File: src/rtl/word_slicer_param.sv
// word_slicer_param
//   Splits IN_W-bit words into RATIO = IN_W/OUT_W slices of OUT_W bits and
//   emits one slice per clk_4f cycle. Slice order is MSB-first or LSB-first.
//   Valid/ready handshakes on both sides. A one-word holding buffer lets the
//   next word be accepted while the current one is still being sliced, so
//   back-to-back words stream without bubbles.
//
// Ports
//   clk_4f     in   single clock, rising edge
//   reset      in   asynchronous, active-high reset
//   valid_in   in   Data_in holds a word
//   ready_in   out  a word can be accepted this cycle (holding buffer empty)
//   Data_in    in   [IN_W-1:0] input word
//   valid_out  out  Data_out holds a valid slice
//   ready_out  in   downstream takes the slice this cycle
//   Data_out   out  [OUT_W-1:0] current slice, 0 when idle
//   last_out   out  final slice of the current word
module word_slicer_param #(
  parameter int IN_W      = 32,
  parameter int OUT_W     = 8,
  parameter int MSB_FIRST = 1
) (
  input  logic             clk_4f,
  input  logic             reset,
  input  logic             valid_in,
  output logic             ready_in,
  input  logic [IN_W-1:0]  Data_in,
  output logic             valid_out,
  input  logic             ready_out,
  output logic [OUT_W-1:0] Data_out,
  output logic             last_out
);

  localparam int RATIO = (OUT_W > 0) ? (IN_W / OUT_W) : 0;
  localparam int CNT_W = (RATIO < 2) ? 1 : $clog2(RATIO);
  localparam logic [CNT_W-1:0] CNT_LAST = CNT_W'(RATIO - 1);

  // Reject width combinations that cannot be sliced evenly into >= 2 pieces.
  if (OUT_W < 1 || (IN_W % OUT_W) != 0 || RATIO < 2) begin : g_param_check
    $error("word_slicer_param: IN_W must be a multiple of OUT_W with IN_W/OUT_W >= 2");
  end

  logic [IN_W-1:0]  sr;
  logic [IN_W-1:0]  hb;
  logic [CNT_W-1:0] cnt;
  logic             busy;
  logic             hb_valid;

  logic             acc;
  logic             take;
  logic             fin;
  logic [OUT_W-1:0] slice;

  assign ready_in  = !hb_valid;
  assign valid_out = busy;
  assign last_out  = busy && (cnt == CNT_LAST);

  // The outgoing slice always sits at the end of SR that the shift moves
  // towards, so the slice select never depends on cnt.
  assign slice    = (MSB_FIRST != 0) ? sr[IN_W-1 -: OUT_W] : sr[OUT_W-1:0];
  assign Data_out = busy ? slice : '0;

  assign acc  = valid_in && ready_in;
  assign take = valid_out && ready_out;
  assign fin  = take && (cnt == CNT_LAST);

  // NOTE: state registers use non-blocking assignments so every update in
  // this block sees the pre-edge values of sr/cnt/busy/hb_valid.
  always_ff @(posedge clk_4f or posedge reset) begin
    if (reset) begin
      // NOTE: the data registers are cleared too, so nothing from an aborted
      // word can ever reappear on Data_out after reset is released.
      sr       <= '0;
      hb       <= '0;
      cnt      <= '0;
      busy     <= 1'b0;
      hb_valid <= 1'b0;
    end else begin
      if (take && !fin) begin
        sr  <= (MSB_FIRST != 0) ? (sr << OUT_W) : (sr >> OUT_W);
        cnt <= cnt + 1'b1;
      end else if (fin) begin
        cnt <= '0;
        if (hb_valid) begin
          // Buffered word follows immediately; ready_in is low, so no acc.
          sr       <= hb;
          hb_valid <= 1'b0;
        end else if (acc) begin
          // Direct pass-through of a word arriving on the final slice.
          sr <= Data_in;
        end else begin
          busy <= 1'b0;
        end
      end else if (!busy && acc) begin
        sr   <= Data_in;
        busy <= 1'b1;
        cnt  <= '0;
      end

      // Word arriving mid-stream parks in the holding buffer; may coincide
      // with a shift above.
      if (busy && !fin && acc) begin
        hb       <= Data_in;
        hb_valid <= 1'b1;
      end
    end
  end

endmodule

File: config.mk
export PLATFORM = ihp-sg13g2
export DESIGN_NAME = word_slicer_param
export DESIGN_NICKNAME = d
export VERILOG_FILES = /design/src/rtl/word_slicer_param.sv
export SDC_FILE = /design/constraint.sdc
export NUM_CORES = 1
export LEC_CHECK = 0
export BUFFER_PORTS_ARGS = -buffer_cell sg13g2_buf_2
export CELL_PAD_IN_SITES_DETAIL_PLACEMENT = 0
export CELL_PAD_IN_SITES_GLOBAL_PLACEMENT = 2
export CORE_ASPECT_RATIO = 2
export CORE_MARGIN = 17
export CORE_UTILIZATION = 43
export DETAILED_ROUTE_END_ITERATION = 6
export PLACE_DENSITY = 0.84
export SKIP_CTS_REPAIR_TIMING = 1
export SLEW_MARGIN = 0
export SYNTH_ARGS = -nofsm -noshare
export SYNTH_HDL_FRONTEND = slang
export SYNTH_SLANG_ARGS = --single-unit
File: constraint.sdc
create_clock -name clk_4f -period 4.4 [get_ports clk_4f]
set_input_delay 0.44 -clock clk_4f [delete_from_list [all_inputs] [get_ports clk_4f]]
set_output_delay 0.44 -clock clk_4f [all_outputs]
set_load 0.05 [all_outputs]
== Word-level counts from Yosys, hierarchy flattened ==
Cells that the tools add are included.

* Bits in registers: 68
* Bits of input ports: 36
* Output and inout port bits: 11

* $add $sub $neg: 1
* Equal/unequal tests: 5
* Multiplexer cells: 16
* Bitwise operators: 1
* Reductions and logical operators: 17

{| class="wikitable"
|+ Operator list
! operator !! count
|-
| 32-bit two-way mux || 5
|-
| 1-bit logical AND || 8
|-
| 8-bit two-way mux || 1
|-
| 1-bit two-way mux || 7
|-
| 2-bit two-way mux || 3
|-
| 2-bit inequality test, second input constant || 2
|-
| 4-bit by 3-bit inequality test with 1-bit output, second input constant || 1
|-
| 2-bit AND reduction || 2
|-
| 4-bit AND reduction || 1
|-
| 2-bit nonzero test || 2
|-
| 1-bit logical NOT || 3
|-
| 3-bit nonzero test || 1
|-
| 2-bit by 1-bit adder with 2-bit output, second input constant || 1
|-
| 2-bit == test, second input constant || 1
|-
| 2-bit by 1-bit inequality test with 1-bit output, second input constant || 1
|-
| 1-bit inverter || 1
|}

== Longest topological paths before layout ==
Gate-level depths: netlist of the first run.

* Depth after elaboration: 7
* Gate-level depth with buffers: 7
* Depth with buffers taken out: 4

== Least setup slack after synthesis of the first run ==
No wires, ideal clock.

* Path type: register -> output
* Start: register cnt[0]
* End: output port last_out
* Arrival: 850 ps
* Slack: 3110 ps
* Stages on the path, launching flop included: 4
* Path buffers: 1
* Path through: dfrbpq_1 nand2_1 buf_1 nor2_1

* Word-level cells in the longest chain between the ends: 2

{| class="wikitable"
|+ Ends and longest elaborated chain
! element !! line !! text
|-
| start: declaration || 45 || <nowiki>logic [CNT_W-1:0] cnt;</nowiki>
|-
| start signal: assignment || 81 || <nowiki>cnt <= cnt + 1'b1;</nowiki>
|-
| 2-bit == test || 56 || <nowiki>assign last_out = busy && (cnt == CNT_LAST);</nowiki>
|-
| 1-bit logical AND || 56 ||
|-
| end: declaration || 31 || <nowiki>output logic last_out</nowiki>
|}

No other way between the ends.

== Final worst setup path of the first run ==
* Start: register cnt[0]
* End: register sr[14]

* Word-level cells in the longest chain between the ends: 6
* Elaborated cells on any way between the ends: 9
* Those cells by class: 2 x eq/ne; 2 x mux; 5 x reduce/logical

{| class="wikitable"
|+ Ends and longest elaborated chain
! element !! line !! text
|-
| 2-bit == test * || 65 || <nowiki>assign fin = take && (cnt == CNT_LAST);</nowiki>
|-
| 1-bit logical AND * || 65 ||
|-
| 1-bit logical NOT || 79 || <nowiki>if (take && !fin) begin</nowiki>
|-
| 1-bit logical AND || 79 ||
|-
| 4-bit by 3-bit inequality test with 1-bit output (no line) or 3-bit nonzero test (tied branches) || -- ||
|-
| 2-bit AND reduction (no line) || -- ||
|-
| end signal: assignment || 80 || <nowiki>sr <= (MSB_FIRST != 0) ? (sr << OUT_W) : (sr >> OUT_W);</nowiki>
|-
| end signal: assignment || 90 || <nowiki>sr <= Data_in;</nowiki>
|-
| end signal: assignment || 95 || <nowiki>sr <= Data_in;</nowiki>
|-
| end: declaration || 43 || <nowiki>logic [IN_W-1:0] sr;</nowiki>
|}

Every way passes the cells marked *; elsewhere a longest branch is shown, timed or not.
A chain may end at the register's enable or synchronous reset.

==> results of run 1 <==
final timing paths:
kind	depth (start not counted)	to	startpoint	slack (ns)
worst max-delay path	9	sr[14]$_DFFE_PP0P_	cnt[0]$_DFFE_PP0P_	2.46
worst min-delay path	2	sr[24]$_DFFE_PP0P_	sr[24]$_DFFE_PP0P_	0.29
worst max register to register	9	sr[14]$_DFFE_PP0P_	cnt[0]$_DFFE_PP0P_	2.46
worst min register to register	2	sr[24]$_DFFE_PP0P_	sr[24]$_DFFE_PP0P_	0.29
max in group asynchronous	7	sr[17]$_DFFE_PP0P_	reset	2.88
min in group asynchronous	2	hb[6]$_DFFE_PP0P_	reset	0.40
cell families (layout without fill, tap and decap cells):
kind of cell           Yosys count  count (layout)  share of synthesized area (%)
AOI/OAI and AO/OA              113             113                           19.7
DFF                             68              68                           54.9
and+or+nand+nor                 57              57                           8.34
muxes                           40              40                           12.0
buffers and inverters           28             122                           5.14
state kept, by name (all words and copies together) (netlist names):
signal and flops:
cnt 2, hb 32, hb_valid 1, sr 32, valid_out 1
routing by layer:
metal,vias up,global-route usage (%),part of all wire [%]
Metal1,1341,-,-
Metal2,1164,18.9,60
Metal3,31,9.36,39
Metal4,0,0,0.96
Metal5,-,0,0
synth_stat cells:
| cell | number |
|---|---|
| a21oi_1 | 1 |
| and2_1 | 11 |
| nand3_1 | 2 |
| inv_1 | 3 |
| a221oi_1 | 1 |
| a22oi_1 | 26 |
| nor2_1 | 3 |
| nand2_1 | 6 |
| nor2b_1 | 9 |
| buf_4 | 6 |
| o21ai_1 | 53 |
| mux2_1 | 40 |
| and4_1 | 1 |
| buf_2 | 3 |
| nand2b_1 | 25 |
| a21o_1 | 32 |
| dfrbpq_1 | 68 |
| buf_1 | 12 |
| buf_8 | 4 |
final cells by class:
| cell class | count | area share, % |
|---|---|---|
| Sequential cell | 68 | 45.5 |
| Clock inverter | 12 | 0.892 |
| Multi-Input combinational cell | 210 | 33.1 |
| Inverter | 3 | 0.223 |
| Clock buffer | 17 | 10.2 |
| Timing Repair Buffer | 90 | 10.1 |
critical path: stages (launching register included):
cell and delay [ns]:
dfrbpq_1 0.22, and2_1 0.14, a221oi_1 0.41, buf_1 0.23
buf_1 0.17, buf_1 0.17, buf_1 0.15, buf_1 0.16
o21ai_1 0.07, o21ai_1 0.08
power groups by stage:
stage          combinational, mW  clock (mW)  sequential, mW
4_1_cts                    0.646       0.785            1.32
3_5_place_dp               0.641           0            1.33
6_report                   0.641       0.773            1.32
3_3_place_gp               0.635           0            1.32
2_1_floorplan              0.519           0            1.30
5_1_grt                    0.706       0.812            1.34
cell usage in the layout, fill, tap and decap left out, types with 9 or more instances in the layout:
cell type	count
a21o_1	32
dfrbpq_1	68
nand2b_1	25
a22oi_1	26
inv_1	15
buf_16	16
mux2_1	40
buf_1	44
nor2b_1	9
o21ai_1	53
buf_2	46
and2_1	11
==> results.yml, run 1 <==
run_status:
  outcome: "finished with violations"
  violations: "fanout limit"
logic_synthesis:
  syn-cell-area_mm2: 0.00607
  synth-seq-cells: 68
  syn-num-nets: 342
  synth.distinct_cells: 19
  synthTopCellsByArea: "dfrbpq_1 55%, mux2_1 12%, o21ai_1 7.9%"
  yosysSeqAreaShare_pct: 54.9
  yosysTopAreaCellShare_pct: 54.9
  yosysTopAreaCell: "dfrbpq_1"
  yosys_warnings: 1
  syn_avg_cell_area_um2: 19.8
  synth_cells: 306
power_and_ir_drop:
  power.share.clock_pct: 28.3
  p_switching_mw: 0.666
  switching_share_pct: 24.4
  peakVddDrop_mv: 3.68
  seq_power_share_pct: 48.2
  comb_power_share_pct: 23.5
  leakagePower_nw: 440
  power_density_mw_per_mm2: 373
  p_int_mw: 2.07
  p_total_mw: 2.73
cells_and_area:
  nets: 426
  synthToLayoutAreaGrowth_pct: 20.7
  final_util_pct: 54.0
  drive_above_1_share_pct: 15.8
  regArea_mm2: 0.00333
  final-instance-count-excl-fill: 400
  finalInstanceArea_mm2: 0.00732
  num_antenna_cells: 0
  fill_cells: 756
  multiInputGateArea_mm2: 0.00243
timing:
  drv_fanout: 1
  final_hold_viol_count: 0
  setup_slack_ns: 2.46
  maxSlewViolCount: 0
  tns_ns: 0
  min_period_ns: 1.94
  fmax_ghz: 0.515
  rsz0062_at_grt: "no"
  period_share_pct: 44.2
  whs_ns: 0.287
  setup_viol: 0
  tightest_slew_ns: 0.473
  maxSlewHeadroom_pct: 81.1
  fin_worst_skew_ns: 0.00708
global_route:
  antenna_found_initial: 0
  grt_pass1_wl_um: 17500
  grt_max_degree: 17
  grt.overflow.total: 0
  grt_pass1_vias: 2634
  grtUsageTotal_pct: 6.80
routing:
  vias: 2536
  dr.first_iter.drc_count: 133
  wl_per_cell_um: 27.7
  drt_wl_total_um: 11100
  viasPerCell: 6.34
  metal4_length_um: 106
  first_pass_iters: 4
  drt-metal2-wl_um: 6700
  antenna_left: 0
  drc: 0
  wl_metal3_um: 4280
critical_path:
  cp.arrival_ns: 2.11
  critical_path_class: "flop to flop"
  critPathRequiredTime_ns: 4.56
  cp_max_fo: 8
  end_kind: "flop"
  cp-start-kind: "flop"
placed_design:
  port_buffers: 46
  placed_cells: 371
  postPlaceCellArea_mm2: 0.00651
  dp_hpwl_um: 8410
  pre_cts_ws_ns: 2.22
  gp_congestion: 0.467
hold_path:
  min-delay-path-class: "flop to flop"
floorplan:
  start_util_pct: 44.7
  dieArea_mm2: 0.0238
  core-area_mm2: 0.0136
  die_x_um: 118
  io-pin-count: 47
  die_y_um: 202
  row_count: 43
  tap_cells: 0
clock_tree:
  clk_pin_slew_ns: 0.03
  clock_latency_ns: 0.30
  cts.sinks: 68
  clockBufferDepth: 2
  ctsHtreeMaxLevel: 4
  cts_buffers: 17
  cts-root-buf: "buf_8"
  cts_tree: "done"
job:
  cap_violations: 0
No activity file was read; power rests on OpenSTA's default activity.
==> run 2: changes to the inputs <==
--- a/config.mk
+++ b/config.mk
@@ -5,14 +5,15 @@
 export SDC_FILE = /design/constraint.sdc
 export NUM_CORES = 1
 export LEC_CHECK = 0
+export ABC_AREA = 1
 export BUFFER_PORTS_ARGS = -buffer_cell sg13g2_buf_2
 export CELL_PAD_IN_SITES_DETAIL_PLACEMENT = 0
 export CELL_PAD_IN_SITES_GLOBAL_PLACEMENT = 2
 export CORE_ASPECT_RATIO = 2
 export CORE_MARGIN = 17
-export CORE_UTILIZATION = 43
+export CORE_UTILIZATION = 38
 export DETAILED_ROUTE_END_ITERATION = 6
-export PLACE_DENSITY = 0.84
+export PLACE_DENSITY = 0.8
 export SKIP_CTS_REPAIR_TIMING = 1
 export SLEW_MARGIN = 0
 export SYNTH_ARGS = -nofsm -noshare
==> constraint.sdc (replaced) <==
create_clock -name clk_4f -period 1.9 [get_ports clk_4f]
set_input_delay 0.19 -clock clk_4f [delete_from_list [all_inputs] [get_ports clk_4f]]
set_output_delay 0.19 -clock clk_4f [all_outputs]
set_load 0.05 [all_outputs]
==> run 2 against run 1 <==
The run still ends with fanout limit unresolved. Cell count grew 29%. Synthesized cell count grew 37%. Sequential power grew 140%. Synthesized area grew 4.5%. Clock power grew 130%. Power grew 140%. Critical path depth is the same. Core utilization shrank 6.4 points. Clock skew shrank 0.00095 ns. Fmax grew 30%. Clock-buffer cell count is the same. Largest cell class unchanged. Largest power group unchanged. Highest routed layer unchanged.
==> results.yml, run 2 <==
critical_path:
  r2r_start: "valid_out$_DFFE_PP0P_"
  crit_buf_inv: 3
  critical_path_class: "flop to flop"
  cp_cell_sequence: "nand2_1 -> nor2_1 -> buf_1 -> buf_1 -> buf_1 -> nand3_1 -> nand3_1 -> nand2_1 -> nand2_1"
  slowest_delay_ns: 0.26
  rr_endpoint: "sr[29]$_DFFE_PP0P_"
  slowest_stage: "nor2_1"
  cp_max_fo: 8
  end_kind: "flop"
  reg2reg_depth: 9
  cp-start-kind: "flop"
  critPathRequiredTime_ns: 2.08
  cp.arrival_ns: 1.68
  r2r_setup_slack_ns: 0.40
  startpoint: "valid_out$_DFFE_PP0P_"
  crit_family: "simple AND/OR/NAND/NOR gates"
clock_tree:
  ctsHtreeMaxLevel: 4
  clockBufferDepth: 2
  cts_buffers: 17
  clock_latency_ns: 0.29
  clk_pin_slew_ns: 0.03
  cts_tree: "done"
  cts.sinks: 68
  cts-root-buf: "buf_8"
job:
  cap_violations: 0
global_route:
  grt.overflow.total: 0
  antenna_found_initial: 0
  grt_pass1_wl_um: 19500
  grtUsageTotal_pct: 6.62
  grt_pass1_vias: 3067
  grt_max_degree: 17
logic_synthesis:
  yosysSeqAreaShare_pct: 52.5
  synth-seq-cells: 68
  syn_avg_cell_area_um2: 15.2
  synth.distinct_cells: 16
  yosysMostFrequentCell: "nand2_1"
  yosysTopAreaCell: "dfrbpq_1"
  synthTopCellsByArea: "dfrbpq_1 53%, nand2_1 17%, mux2_1 6.9%"
  syn-num-nets: 454
  yosys_warnings: 1
  synth_cells: 418
  yosysTopAreaCellShare_pct: 52.5
  synthFlopType: "dfrbpq_1"
  ys_top_cells_by_count: "149 x nand2_1, 68 x dfrbpq_1, 48 x nand3_1, 48 x nor2_1, 24 x mux2_1"
  syn-cell-area_mm2: 0.00634
timing:
  tns_ns: 0
  fmax_ghz: 0.667
  min_period_ns: 1.50
  drv_fanout: 1
  setup_viol: 0
  tightest_slew_ns: 0.435
  maxSlewViolCount: 0
  maxSlewHeadroom_pct: 82.6
  fin_worst_skew_ns: 0.00613
  setup_slack_ns: 0.400
  period_share_pct: 79.0
  final_hold_viol_count: 0
  rsz0062_at_grt: "no"
power_and_ir_drop:
  peakVddDrop_mv: 8.95
  power_density_mw_per_mm2: 865
  leakagePower_nw: 570
run_status:
  violations: "fanout limit"
  outcome: "finished with violations"
routing:
  viasPerCell: 5.63
  vias: 2899
  metal4_length_um: 246
  highest_layer: "Metal4"
  wl_per_cell_um: 23.5
  drt_wl_total_um: 12100
  drc: 0
  drt-metal2-wl_um: 7230
  antenna_left: 0
  dr.first_iter.drc_count: 141
  wl_metal3_um: 4650
  first_pass_iters: 4
cells_and_area:
  final_common_cell: "nand2_1"
  num_antenna_cells: 0
  synthToLayoutAreaGrowth_pct: 20.8
  nets: 541
  finalInstanceArea_mm2: 0.00766
  largest_registers: "hb: 32 flops, sr: 32 flops, cnt: 2 flops"
  drive_above_1_share_pct: 15.1
  mostFrequentLayoutCells: "149 x nand2_1, 68 x dfrbpq_1, 49 x buf_2"
hold_path:
  hold_start: "Data_in[1]"
  hold_path_depth: 3
  min-delay-path-class: "input pin to flop"
  hold_path_end: "hb[1]$_DFFE_PP0P_"
placed_design:
  port_buffers: 46
  dp_hpwl_um: 9530
  gp_congestion: 0.476
  postPlaceCellArea_mm2: 0.00685
  pre_cts_ws_ns: 0.409
floorplan:
  dieArea_mm2: 0.0272
  tap_cells: 0
  row_count: 47
  die_y_um: 217
  start_util_pct: 39.4
  die_x_um: 125
  io-pin-count: 47
  core-area_mm2: 0.0161
==> run 2: cell count changes in the layout (fill, tap and decap cells not counted), moves of 11 or more <==
cell      previous run  this run
a21o_1              32         0
a22oi_1             26         0
and2_1              11         0
inv_1               15        33
mux2_1              40        24
nand2_1              6       149
nand2b_1            25         0
nand3_1              2        48
nor2_1               3        48
o21ai_1             53        17
==> run 2: how the worst max path moves through the flow <==
| stage | end | slack [ns] | depth (start not counted) |
|---|---|---|---|
| 6_report | sr[29]$_DFFE_PP0P_ | 0.40 | 9 |
| 4_1_cts | sr[11]$_DFFE_PP0P_ | 0.40 | 8 |
| 3_3_place_gp | sr[31]$_DFFE_PP0P_ | 0.44 | 10 |
| 5_1_grt | sr[11]$_DFFE_PP0P_ | 0.24 | 8 |
| 2_1_floorplan | cnt[0]$_DFFE_PP0P_ | 0.31 | 1 |
| 3_5_place_dp | sr[27]$_DFFE_PP0P_ | 0.41 | 10 |
==> run 2: final cells by class <==
type	count	area, µm²
fill	993	8460
sequential	68	3330
multi-input combinational	302	2620
timing repair buffer	94	771
clock buffer	17	749
inverter	22	125
clock inverter	12	65.3
==> run 2: metal layers <==
layer	track usage, %	vias to the layer above
Metal5	0	-
Metal4	0	0
Metal3	8.92	29
Metal2	18.7	1306
Metal1	-	1564
==> run 2: tightest hold or removal path: stages <==
cell and delay [ns]:
buf_2 0.06, nand2_1 0.04, o21ai_1 0.04
==> run 2: per-stage QoR <==
step | total power, mW | hold slack, ns | cells | utilization (%)
2_1_floorplan | 4.42 | 0.262 | 418 | -
3_3_place_gp | 4.86 | 0.277 | 486 | 42.5
3_5_place_dp | 4.88 | 0.284 | 486 | 42.5
4_1_cts | 6.70 | 0.0461 | 515 | 47.5
5_1_grt | 6.99 | 0.0548 | 515 | 47.5
6_report | 6.63 | 0.0687 | 515 | 47.5
==> run 2: cells by family after synthesis <==
kind of cell / Yosys count / synth area share, %
compound gates: 21 / 3.00
buf+inv: 48 / 6.21
mux: 24 / 6.86
flops: 68 / 52.5
simple gates: 257 / 31.4
==> run 2: power by group <==
group	internal (mW)	total, mW	switching [mW]
clock	1.28	1.79	0.510
combinational	0.662	1.70	1.04
sequential	2.91	3.14	0.231
total	4.85	6.63	1.78
